**src/rtl/button_pattern_ctrl.sv**
```systemverilog
// Two-button serial bit entry with overlapping pattern detection
// and a retriggerable match indicator.
module button_pattern_ctrl #(
  parameter int unsigned        PAT_LEN     = 4,
  parameter logic [PAT_LEN-1:0] PATTERN     = 4'b1011,
  parameter logic [15:0]        HOLD_CYCLES = 16'd50000
) (
  input  logic               sysclock,
  input  logic               reset_n,
  input  logic [1:0]         clean_btn,
  output logic               bit_valid,
  output logic               bit_value,
  output logic [PAT_LEN-1:0] history,
  output logic [3:0]         bit_count,
  output logic               match,
  output logic               match_led,
  output logic               conflict
);

  typedef enum logic {
    IDLE,
    WAIT_RELEASE
  } state_e;

  localparam logic [3:0] FULL = 4'(PAT_LEN);

  state_e             state_q, state_d;
  logic               bit_valid_q, bit_valid_d;
  logic               bit_value_q, bit_value_d;
  logic [PAT_LEN-1:0] history_q, history_d;
  logic [3:0]         bit_count_q, bit_count_d;
  logic               match_q, match_d;
  logic               led_q, led_d;
  logic [15:0]        hold_q, hold_d;
  logic               conflict_q, conflict_d;
  logic               accept;
  logic               acc_bit;

  always_comb begin
    state_d     = state_q;
    bit_valid_d = 1'b0;
    conflict_d  = 1'b0;
    match_d     = 1'b0;
    bit_value_d = bit_value_q;
    history_d   = history_q;
    bit_count_d = bit_count_q;
    led_d       = led_q;
    hold_d      = hold_q;
    accept      = 1'b0;
    acc_bit     = 1'b0;

    unique case (state_q)
      IDLE: begin
        unique case (1'b1)
          (clean_btn == 2'b10): begin
            accept  = 1'b1;
            acc_bit = 1'b1;
            state_d = WAIT_RELEASE;
          end
          (clean_btn == 2'b01): begin
            accept  = 1'b1;
            state_d = WAIT_RELEASE;
          end
          (clean_btn == 2'b11): begin
            conflict_d = 1'b1;
            state_d    = WAIT_RELEASE;
          end
          default: ;
        endcase
      end
      WAIT_RELEASE: begin
        if (clean_btn == 2'b00)
          state_d = IDLE;
      end
      default: state_d = WAIT_RELEASE;
    endcase

    if (accept) begin
      history_d   = {history_q[PAT_LEN-2:0], acc_bit};
      bit_value_d = acc_bit;
      bit_valid_d = 1'b1;
      if (bit_count_q < FULL)
        bit_count_d = bit_count_q + 4'd1;
      match_d = (history_d == PATTERN) &&
                (bit_count_d == FULL);
    end

    // a match always (re)loads, so overlapping hits extend the hold
    if (match_d) begin
      hold_d = HOLD_CYCLES - 16'd1;
      led_d  = 1'b1;
    end else if (led_q) begin
      if (hold_q != 16'd0)
        hold_d = hold_q - 16'd1;
      else
        led_d = 1'b0;
    end
  end

  always_ff @(posedge sysclock or negedge reset_n) begin
    if (!reset_n) begin
      state_q     <= WAIT_RELEASE;
      bit_valid_q <= 1'b0;
      bit_value_q <= 1'b0;
      history_q   <= '0;
      bit_count_q <= 4'd0;
      match_q     <= 1'b0;
      led_q       <= 1'b0;
      hold_q      <= 16'd0;
      conflict_q  <= 1'b0;
    end else begin
      state_q     <= state_d;
      bit_valid_q <= bit_valid_d;
      bit_value_q <= bit_value_d;
      history_q   <= history_d;
      bit_count_q <= bit_count_d;
      match_q     <= match_d;
      led_q       <= led_d;
      hold_q      <= hold_d;
      conflict_q  <= conflict_d;
    end
  end

  assign bit_valid = bit_valid_q;
  assign bit_value = bit_value_q;
  assign history   = history_q;
  assign bit_count = bit_count_q;
  assign match     = match_q;
  assign match_led = led_q;
  assign conflict  = conflict_q;

endmodule

```
**config.mk**
```make
export PLATFORM = asap7
export DESIGN_NAME = button_pattern_ctrl
export DESIGN_NICKNAME = d
export VERILOG_FILES = /design/src/rtl/button_pattern_ctrl.sv
export SDC_FILE = /design/constraint.sdc
export NUM_CORES = 1
export LEC_CHECK = 0
export BUFFER_PORTS_ARGS = -buffer_cell BUFx4_ASAP7_75t_R
export CAP_MARGIN = 20
export CORE_UTILIZATION = 30
export CORNER = BC
export CTS_CLUSTER_SIZE = 24
export DETAILED_ROUTE_END_ITERATION = 10
export GPL_TIMING_DRIVEN = 0
export PLACE_DENSITY = 0.45
export SETUP_SLACK_MARGIN = 40.0
export SKIP_CTS_REPAIR_TIMING = 1
export SLEW_MARGIN = 20
export SYNTH_ARGS = -nofsm -noshare
export SYNTH_HDL_FRONTEND = slang
export SYNTH_SLANG_ARGS = --single-unit
```
**constraint.sdc**
```tcl
# times in ps, capacitances in fF
create_clock -name sysclock -period 254 [get_ports sysclock]
set_input_delay 63.5 -clock sysclock [delete_from_list [all_inputs] [get_ports sysclock]]
set_output_delay 63.5 -clock sysclock [all_outputs]
set_load 10 [all_outputs]
```
==> flow_metrics.tcl, run 1 <==
set metrics [dict create \
    status "complete, no violations" \
    clockBufferDepth 2 \
    synth.area.top_cells "DFFASRHQNx1 (50%), XNOR2x2 (6.0%), INVx1 (4.3%), NAND2x1 (4.1%), AOI21x1 (3.8%)" \
    nFillCells 346 \
    drt-pass1-iter-count 2 \
    seq_area_frac_synth_pct 49.7 \
    grt_max_degree 29 \
    initial_core_util_pct 31.5 \
    endpoint_kind "output port" \
    drive_above_1_share_pct 31.6 \
    place_ws_ps 45.9 \
    tightestPinTransition_ps 51.9 \
    port_buffers 15 \
    worst_path_max_delay_cell "DFFASRHQNx1" \
    syn_avg_cell_area_um2 0.153 \
    fin_crit_sh_pct 81.0 \
    critPathRequiredTime_ps 191 \
    use_m2_pct 9.51 \
    post_drt_wl_per_cell_um 1.48 \
    die_area_um2 109 \
    synth.largest_area_cell "DFFASRHQNx1" \
    synthArstFlopShare_pct 100 \
    cts-htree-levels 1 \
    critPathKind "reg -> out" \
    synth_common_cells "DFFASRHQNx1 (28), INVx1 (21), NAND2x1 (10), AND3x1 (9), XNOR2x2 (8)" \
    fin_tns_setup_ps 0 \
    via_per_inst 5.39 \
    gr-max-usage-layer "M2" \
    grt_pass1_vias 1299 \
    root_buffer "BUFx2" \
    ys_types 34 \
    yosys_most_used_dff "DFFASRHQNx1" \
    seqCellArea_um2 10.6 \
    drt-initial-drc-count 24 \
    ys_ff_latch 28 \
    critPathMaxFanout 5 \
    clock_latency_ps 40 \
    cts_tree "done" \
    synth_top_cell_area_share_pct 49.7 \
    drt_drc_violations_left 0 \
    place.gp.congestion 0.497 \
    finalHoldViolations 0 \
    pwr_density_cell_nw_per_um2 16300 \
    use_m3_pct 8.32 \
    cp_num_cells 3 \
    cpLargestDelayFamily "flip-flops" \
    nets 192 \
    num_vias 1331 \
    grt_pass1_wl_um 596 \
    startpoint_type "flop" \
    areaGrowthSynthToFinish_pct 22.7 \
    num_rows 30 \
    ios 17 \
    cts_inserted_buffers 3 \
    fin_skew_ps 5.55 \
    drtAntennaViolNets 0 \
    min_path_type "in -> async" \
    dp_hpwl_um 270 \
    num_antenna_cells 0 \
    min_period_ps 206 \
    die_h_um 10.4 \
    maxCapViolations 0 \
    cellLeakagePower_nw 13.6 \
    ir_worst_vdd_v 0.00329 \
    cp_data_arrival_time_ps 142 \
    path_clk_slew_ps 37 \
    core_um2 67.8 \
    synth_warnings 1 \
    cpPeakStageDelay_ps 52 \
    cp_num_buf_inv 3 \
    drv_slew 0 \
    die_width_um 10.4 \
    synth.most_common_cell "DFFASRHQNx1" \
    cp_cell_sequence "INVx2, BUFx2, BUFx4" \
    setup_violations 0 \
    finalPower_w 0.000428 \
    slew_headroom_pct 83.8 \
    reg2reg_depth 6 \
    track_usage_pct 4.24 \
    syn_inst 140 \
    grt.overflow.total 0 \
    postRouteWirelength_um 365 \
    grt_setup_unrepaired "false" \
    syn_area_um2 21.4 \
    multi_input_comb_area_um2 9.13 \
    fmax_mhz 4860 \
    clock-sinks 28 \
    fin_ws_ps 48.3 \
    grt_use_m4_pct 1.29 \
]
-- layout by cell type (no fill, tap or decap), types with 2 or more instances in the layout --
cell / count
AND2x2: 6
AND3x1: 9
AND4x1: 4
AO21x1: 5
AOI21x1: 7
BUFx2: 6
BUFx3: 2
BUFx4: 15
DFFASRHQNx1: 28
INVx1: 20
INVx2: 2
NAND2x1: 10
NOR2x1: 4
OA21x2: 7
OAI21x1: 3
OR2x2: 2
OR3x1: 2
OR4x2: 2
TIEHIx1: 28
XNOR2x1: 2
XNOR2x2: 8
-- through the flow --
stage,util (%),hold slack [ps],instances,instance area [um2]
CTS,38.5,27.6,246,26.1
global route,38.7,25.9,247,26.2
finish,38.7,27.9,247,26.2
floorplan,-,37.3,167,22.6
global placement,38.1,39.4,242,25.8
detailed placement,38.1,39.7,242,25.8
-- cells by family after synthesis --
kind of cell / Yosys count / synth area share, %
and+or+nand+nor: 48 / 22.6
DFF: 28 / 49.7
buffers and inverters: 28 / 7.23
AOI/OAI and AO/OA: 22 / 10.8
xor gates and xnor gates: 12 / 9.21
other: 2 / 0.409
-- cell type report --
cell class                 instances  share of cell area [%]
sequential                        28                    40.5
multi-input combinational         82                    34.8
tap                               60                    6.67
timing repair buffer              16                    6.17
tie                               29                    4.84
inverter                          22                    3.78
buffer                             6                    2.17
clock buffer                       3                   0.834
clock inverter                     1                   0.278
-- path summary, 6_finish.rpt --
kind                       startpoint      endpoint  slack (ps)
max in group asynchronous     reset_n       state_q         193
min                           reset_n  bit_count[1]          28
max                        history[0]    history[0]          48
min in group sysclock      hold_q[15]    hold_q[15]          40
max reg2reg                 hold_q[2]     hold_q[8]          50
min reg2reg                hold_q[15]    hold_q[15]          40
-- sequential cells by signal, summed over array words and instances, names as in the netlist --
signal / cells
bit_count: 3
bit_valid: 1
conflict: 1
history: 4
hold_q: 16
match: 1
match_led: 1
state_q: 1
-- power by group --
group | leakage, nW | total [W] | switching (W) | internal, W
logic | 10.1 | 0.000174 | 0.000108 | 0.0000656
registers | 3.30 | 0.000183 | 0.0000182 | 0.000165
clock network | 0.179 | 0.0000710 | 0.0000523 | 0.0000187
total | 13.6 | 0.000428 | 0.000179 | 0.000249
-- routing by layer --
metal / routed length (um) / vias to the layer above
M1: - / 513
M2: 156 / 760
M3: 179 / 42
M4: 14 / 16
M5: 13 / 0
M6: 0 / 0
M7: 0 / -
Note: power is estimated with default switching activity, not from simulation.
==> run 2: changes to the inputs <==
--- a/config.mk
+++ b/config.mk
@@ -5,6 +5,7 @@
 export SDC_FILE = /design/constraint.sdc
 export NUM_CORES = 1
 export LEC_CHECK = 0
+export ABC_AREA = 1
 export BUFFER_PORTS_ARGS = -buffer_cell BUFx4_ASAP7_75t_R
 export CAP_MARGIN = 20
 export CORE_UTILIZATION = 30
==> constraint.sdc (replaced) <==
# times in ps, capacitances in fF
create_clock -name sysclock -period 195 [get_ports sysclock]
set_input_delay 48.75 -clock sysclock [delete_from_list [all_inputs] [get_ports sysclock]]
set_output_delay 48.75 -clock sysclock [all_outputs]
set_load 10 [all_outputs]
==> run 2 against run 1 <==
  * The flow now finishes with violations (setup timing)
  * Area after synthesis is 19% higher
  * Cell count increased by 33%
  * Register-to-register slack lost 62 ps
  * Die area grew 15%
  * Global-route usage barely moved
  * Total power grew to 3.1 times the previous value
  * Core utilization is 3.4 points higher
  * Non-clock buffer count increased by 35
  * Routed wire length is 19% higher
  * Sequential power grew 110%
==> flow_metrics.tcl, run 2 <==
set metrics [dict create \
    status "finished with violations" \
    violations "setup timing" \
    synth.most_common_cell "INVx1" \
    r2r_slack_ps -12 \
    syn_inst 184 \
    grt.overflow.total 0 \
    fin_skew_ps 4.05 \
    r2r-start "hold_q[6]" \
    setup_violations 15 \
    drtAntennaViolNets 0 \
    multi_input_comb_area_um2 12.7 \
    path_clk_slew_ps 38 \
    synthArstFlopShare_pct 100 \
    cellLeakagePower_nw 19.4 \
    final_common_cell "BUFx3" \
    fin_tns_setup_ps -106 \
    yosys_most_used_dff "DFFASRHQNx1" \
    track_usage_pct 4.28 \
    root_buffer "BUFx2" \
    place.gp.congestion 0.525 \
    cts_tree "done" \
    seqCellArea_um2 10.6 \
    critPathKind "reg -> reg" \
    critPathMaxFanout 10 \
    drt-initial-drc-count 25 \
    via_per_inst 5.21 \
    top_register "hold_q" \
    largest_register_ffs 16 \
    final_area_um2 34.2 \
    grt_max_degree 29 \
    fin_ws_ps -11.7 \
    cp_data_arrival_time_ps 234 \
    r2r-end "hold_q[14]" \
    synth.largest_area_cell "DFFASRHQNx1" \
    fmax_mhz 4840 \
    ys_types 25 \
    seq_area_frac_synth_pct 41.9 \
    postRouteWirelength_um 434 \
    drt-pass1-iter-count 2 \
    synth_warnings 1 \
    min_period_ps 207 \
    die_h_um 11.2 \
    maxCapViolations 0 \
    synth_top_cell_area_share_pct 41.9 \
    drv_slew 0 \
    clock_latency_ps 40 \
    utilization_pct 42.1 \
    post_drt_wl_per_cell_um 1.32 \
    slew_headroom_pct 82.7 \
    endpoint_kind "flop" \
    ys_ff_latch 28 \
    ir_worst_vdd_v 0.00775 \
    syn_avg_cell_area_um2 0.138 \
    drive_above_1_share_pct 34.6 \
    finalHoldViolations 0 \
    num_vias 1715 \
    synth.area.top_cells "DFFASRHQNx1 (42%), NAND2x1 (7.9%), OAI21x1 (7.4%), AOI21x1 (5.5%), AO21x1 (5.2%)" \
    cts-htree-levels 1 \
    place_area_um2 30.3 \
    place_ws_ps -19.7 \
    grt_pass1_wl_um 685 \
    finalPower_w 0.00134 \
    areaGrowthSynthToFinish_pct 35.0 \
    fin_crit_sh_pct 106 \
    tightestPinTransition_ps 55.5 \
    drt_drc_violations_left 0 \
    startpoint_type "flop" \
    cts_inserted_buffers 3 \
    cp-endpoint "hold_q[14]" \
    clock-sinks 28 \
    critPathRequiredTime_ps 222 \
    syn_area_um2 25.3 \
    die_width_um 11.2 \
    clockBufferDepth 2 \
    core_um2 81.3 \
    crit_start "hold_q[6]" \
    grt_pass1_vias 1483 \
    grt_setup_unrepaired "true" \
    min_path_type "in -> async" \
    nFillCells 464 \
    num_rows 33 \
    synth_common_cells "INVx1 (29), DFFASRHQNx1 (28), NAND2x1 (23), OAI21x1 (16)" \
    pwr_density_cell_nw_per_um2 39300 \
    die_area_um2 125 \
    initial_core_util_pct 31.2 \
    ios 17 \
    mostFrequentLayoutCells "BUFx3 (34), DFFASRHQNx1 (28), TIEHIx1 (28)" \
    num_antenna_cells 0 \
    nets 268 \
    reg2reg_depth 8 \
    dp_hpwl_um 306 \
    port_buffers 15 \
]
run 2: cell count changes in the layout (fill, tap and decap cells not counted), moves of 9 or more:
cell	change
BUFx4	-12
NAND2x1	+10
BUFx6f	+13
NAND2x2	+9
OAI21x1	+13
BUFx3	+32
AO21x1	+10
NOR2x1	+10
run 2: worst max-delay path, stage by stage, from the launching register on:
cell         delay [ps]
DFFASRHQNx1          61
NAND2x2              21
NOR2x2               14
NAND2x2              11
NOR2x1               10
AOI21x1              23
NOR2x2               19
BUFx12f              20
OAI21x1              10
run 2: final cells by class:
type	count	share of cell area, %
plain buffers	9	3.20
tie cells	29	3.71
clock inverters	1	0.213
clock buffers	3	0.639
multi-input cells	116	37.0
flip-flops and latches	28	31.0
repair buffers	48	14.5
well taps	66	5.63
inverters	29	4.09
run 2: cell families after synthesis:
logic type / Yosys count / synth area share, %
other cells: 2 / 0.345
xor+xnor: 3 / 1.90
buf+inv: 38 / 8.69
simple gates: 67 / 27.7
flops: 28 / 41.9
compound gates: 46 / 19.4
run 2: worst min path at each step:
stage | startpoint | to | slack, ps
floorplan | reset_n | state_q | 23
global placement | hold_q[15] | hold_q[15] | 41
detailed placement | hold_q[15] | hold_q[15] | 41
CTS | reset_n | hold_q[11] | 12
global route | reset_n | hold_q[10] | 10
finish | reset_n | hold_q[10] | 12
run 2: per-stage QoR:
step	hold WS (ps)	cells
2_1_floorplan	23.0	211
3_3_place_gp	40.8	292
3_5_place_dp	41.0	292
4_1_cts	12.2	296
5_1_grt	10.2	329
6_report	12.4	329
run 2: routing by layer:
layer / vias to the layer above / wire (um) / share of wire, % / track usage (%)
M1: 701 / - / - / -
M2: 952 / 182 / 42 / 9.77
M3: 48 / 220 / 51 / 8.70
M4: 14 / 21 / 4.8 / 1.23
M5: 0 / 10 / 2.3 / 1.08
M6: 0 / 0 / 0 / 0
M7: - / 0 / 0 / 0
run 2: power by group:
group,internal (W),switching [W]
Clock,0.0000245,0.0000723
Sequential,0.000305,0.0000824
Combinational,0.000402,0.000458
==> run 3: changes to the inputs <==
--- a/config.mk
+++ b/config.mk
@@ -5,15 +5,14 @@
 export SDC_FILE = /design/constraint.sdc
 export NUM_CORES = 1
 export LEC_CHECK = 0
-export ABC_AREA = 1
 export BUFFER_PORTS_ARGS = -buffer_cell BUFx4_ASAP7_75t_R
 export CAP_MARGIN = 20
-export CORE_UTILIZATION = 30
+export CORE_UTILIZATION = 58
 export CORNER = BC
 export CTS_CLUSTER_SIZE = 24
 export DETAILED_ROUTE_END_ITERATION = 10
 export GPL_TIMING_DRIVEN = 0
-export PLACE_DENSITY = 0.45
+export PLACE_DENSITY = 0.77
 export SETUP_SLACK_MARGIN = 40.0
 export SKIP_CTS_REPAIR_TIMING = 1
 export SLEW_MARGIN = 20
==> run 3 against run 2 <==
  * The run still ends with setup timing unresolved
  * Maximum frequency grew 5.6%
  * Sequential power shrank 37%
  * Register-to-register slack gained 11 ps
  * Hold slack is essentially flat
  * Clock power shrank 6.7%
  * Total power shrank 54%
  * Critical path depth shrank 2
  * Routed wire length shrank 12%
  * Sequential share of layout area grew 5.6 points
==> flow_metrics.tcl, run 3 (same netlist as run 1, synthesis figures left out) <==
set metrics [dict create \
    status "finished with violations" \
    violations "setup timing" \
    num_rows 22 \
    stdcell_count 253 \
    track_usage_pct 6.42 \
    top_register "hold_q" \
    nFillCells 159 \
    grt.overflow.total 0 \
    fin_skew_ps 3.85 \
    grt_pass1_wl_um 540 \
    pwr_density_cell_nw_per_um2 21200 \
    gr-max-usage-layer "M2" \
    drt-initial-drc-count 19 \
    nets 214 \
    drt-pass1-iter-count 2 \
    mostFrequentLayoutCells "DFFASRHQNx1 (28), TIEHIx1 (28), BUFx3 (22)" \
    fin_ws_ps -0.762 \
    utilization_pct 81.4 \
    drv_slew 0 \
    ir_worst_vdd_v 0.00832 \
    finalHoldViolations 0 \
    clock-sinks 28 \
    cts_tree "done" \
    via_per_inst 5.75 \
    dp_hpwl_um 249 \
    endpoint_kind "flop" \
    place_inst 226 \
    grt_max_degree 29 \
    tightestPinTransition_ps 52.3 \
    num_antenna_cells 0 \
    num_vias 1456 \
    place.gp.congestion 0.504 \
    min_period_ps 196 \
    grt_pass1_vias 1246 \
    critPathMaxFanout 10 \
    drive_above_1_share_pct 42.6 \
    fin_crit_sh_pct 100 \
    core_um2 35.6 \
    cp_data_arrival_time_ps 221 \
    grt_setup_unrepaired "true" \
    use_m3_pct 12.7 \
    postRouteWirelength_um 380 \
    fmax_mhz 5110 \
    worst_path_max_delay_cell "DFFASRHQNx1" \
    clock_latency_ps 39 \
    ios 17 \
    post_drt_wl_per_cell_um 1.50 \
    reg2reg_depth 6 \
    place_ws_ps 3.22 \
    port_buffers 15 \
    path_clk_slew_ps 35 \
    setup_violations 1 \
    cellLeakagePower_nw 17.9 \
    largest_register_ffs 16 \
    die_width_um 8.07 \
    startpoint_type "flop" \
    cpPeakStageDelay_ps 58 \
    grt_use_m4_pct 1.64 \
    initial_core_util_pct 60.0 \
    die_h_um 8.07 \
    slew_headroom_pct 83.6 \
    critPathRequiredTime_ps 221 \
    cts-htree-levels 1 \
    critPathKind "reg -> reg" \
    clockBufferDepth 2 \
    drtAntennaViolNets 0 \
    drt_drc_violations_left 0 \
    min_path_type "in -> async" \
    die_area_um2 65.1 \
    root_buffer "BUFx2" \
    cp_cell_sequence "AND4x1, AND4x2, BUFx6f, OR3x1, XNOR2x2, NAND2x1" \
    use_m2_pct 14.9 \
    cts_inserted_buffers 3 \
    maxCapViolations 0 \
    areaGrowthSynthToFinish_pct 35.7 \
]
-- run 3: cell count changes in the layout (fill, tap and decap cells not counted), sizes merged, moves of 7 or more --
cell,change
AO21,-10
BUF,-13
INV,-7
NAND2,-19
NOR2,-14
OAI21,-13
XNOR2,+8
-- run 3: area by class of cell --
type / instances / area, um2 / area share (%)
plain buffers: 6 / 0.729 / 2.51
clock buffers: 3 / 0.219 / 0.754
clock inverters: 1 / 0.0729 / 0.251
inverters: 22 / 1.12 / 3.87
multi-input cells: 82 / 9.48 / 32.7
flip-flops and latches: 28 / 10.6 / 36.6
well taps: 44 / 1.28 / 4.42
tie cells: 29 / 1.27 / 4.37
repair buffers: 38 / 4.21 / 14.5
-- run 3: worst paths after layout --
path,from,to,slack [ps]
max,hold_q[13],hold_q[6],-0.8
max in group asynchronous,reset_n,state_q,152
min reg2reg,hold_q[15],hold_q[15],40
min,reset_n,bit_valid,12
max reg2reg,hold_q[13],hold_q[6],-0.8
min in group sysclock,clean_btn[1],conflict,25
-- run 3: routing by layer --
| metal | vias up | wire length (um) |
|---|---|---|
| M1 | 558 | - |
| M2 | 791 | 136 |
| M3 | 91 | 196 |
| M4 | 16 | 35 |
| M5 | 0 | 12 |
| M6 | 0 | 0 |
| M7 | - | 0 |
-- run 3: stage by stage --
step                hold slack, ps  setup TNS, ps  power, W  area [um2]
floorplan                     23.0              0  0.000424        23.1
global placement              39.0              0  0.000475        25.9
detailed placement            39.3              0  0.000479        25.9
CTS                           13.2          -8.49  0.000566        26.2
global route                  11.5          -8.24  0.000632        29.0
finish                        12.4         -0.762  0.000615        29.0
-- run 3: power breakdown --
group	internal, W	switching [W]	total (W)	leakage (nW)
Clock	0.0000244	0.0000659	0.0000903	0.179
Combinational	0.000124	0.000157	0.000282	14.4
Sequential	0.000214	0.0000285	0.000243	3.30
Total	0.000363	0.000252	0.000615	17.9
-- run 3: worst max-delay path: cells and delay by family (launching register included) --
kind / cells / cell delay (ps)
and+or+nand+nor: 4 / 81
DFF: 1 / 58
xor gates and xnor gates: 1 / 26
buffers and inverters: 1 / 16
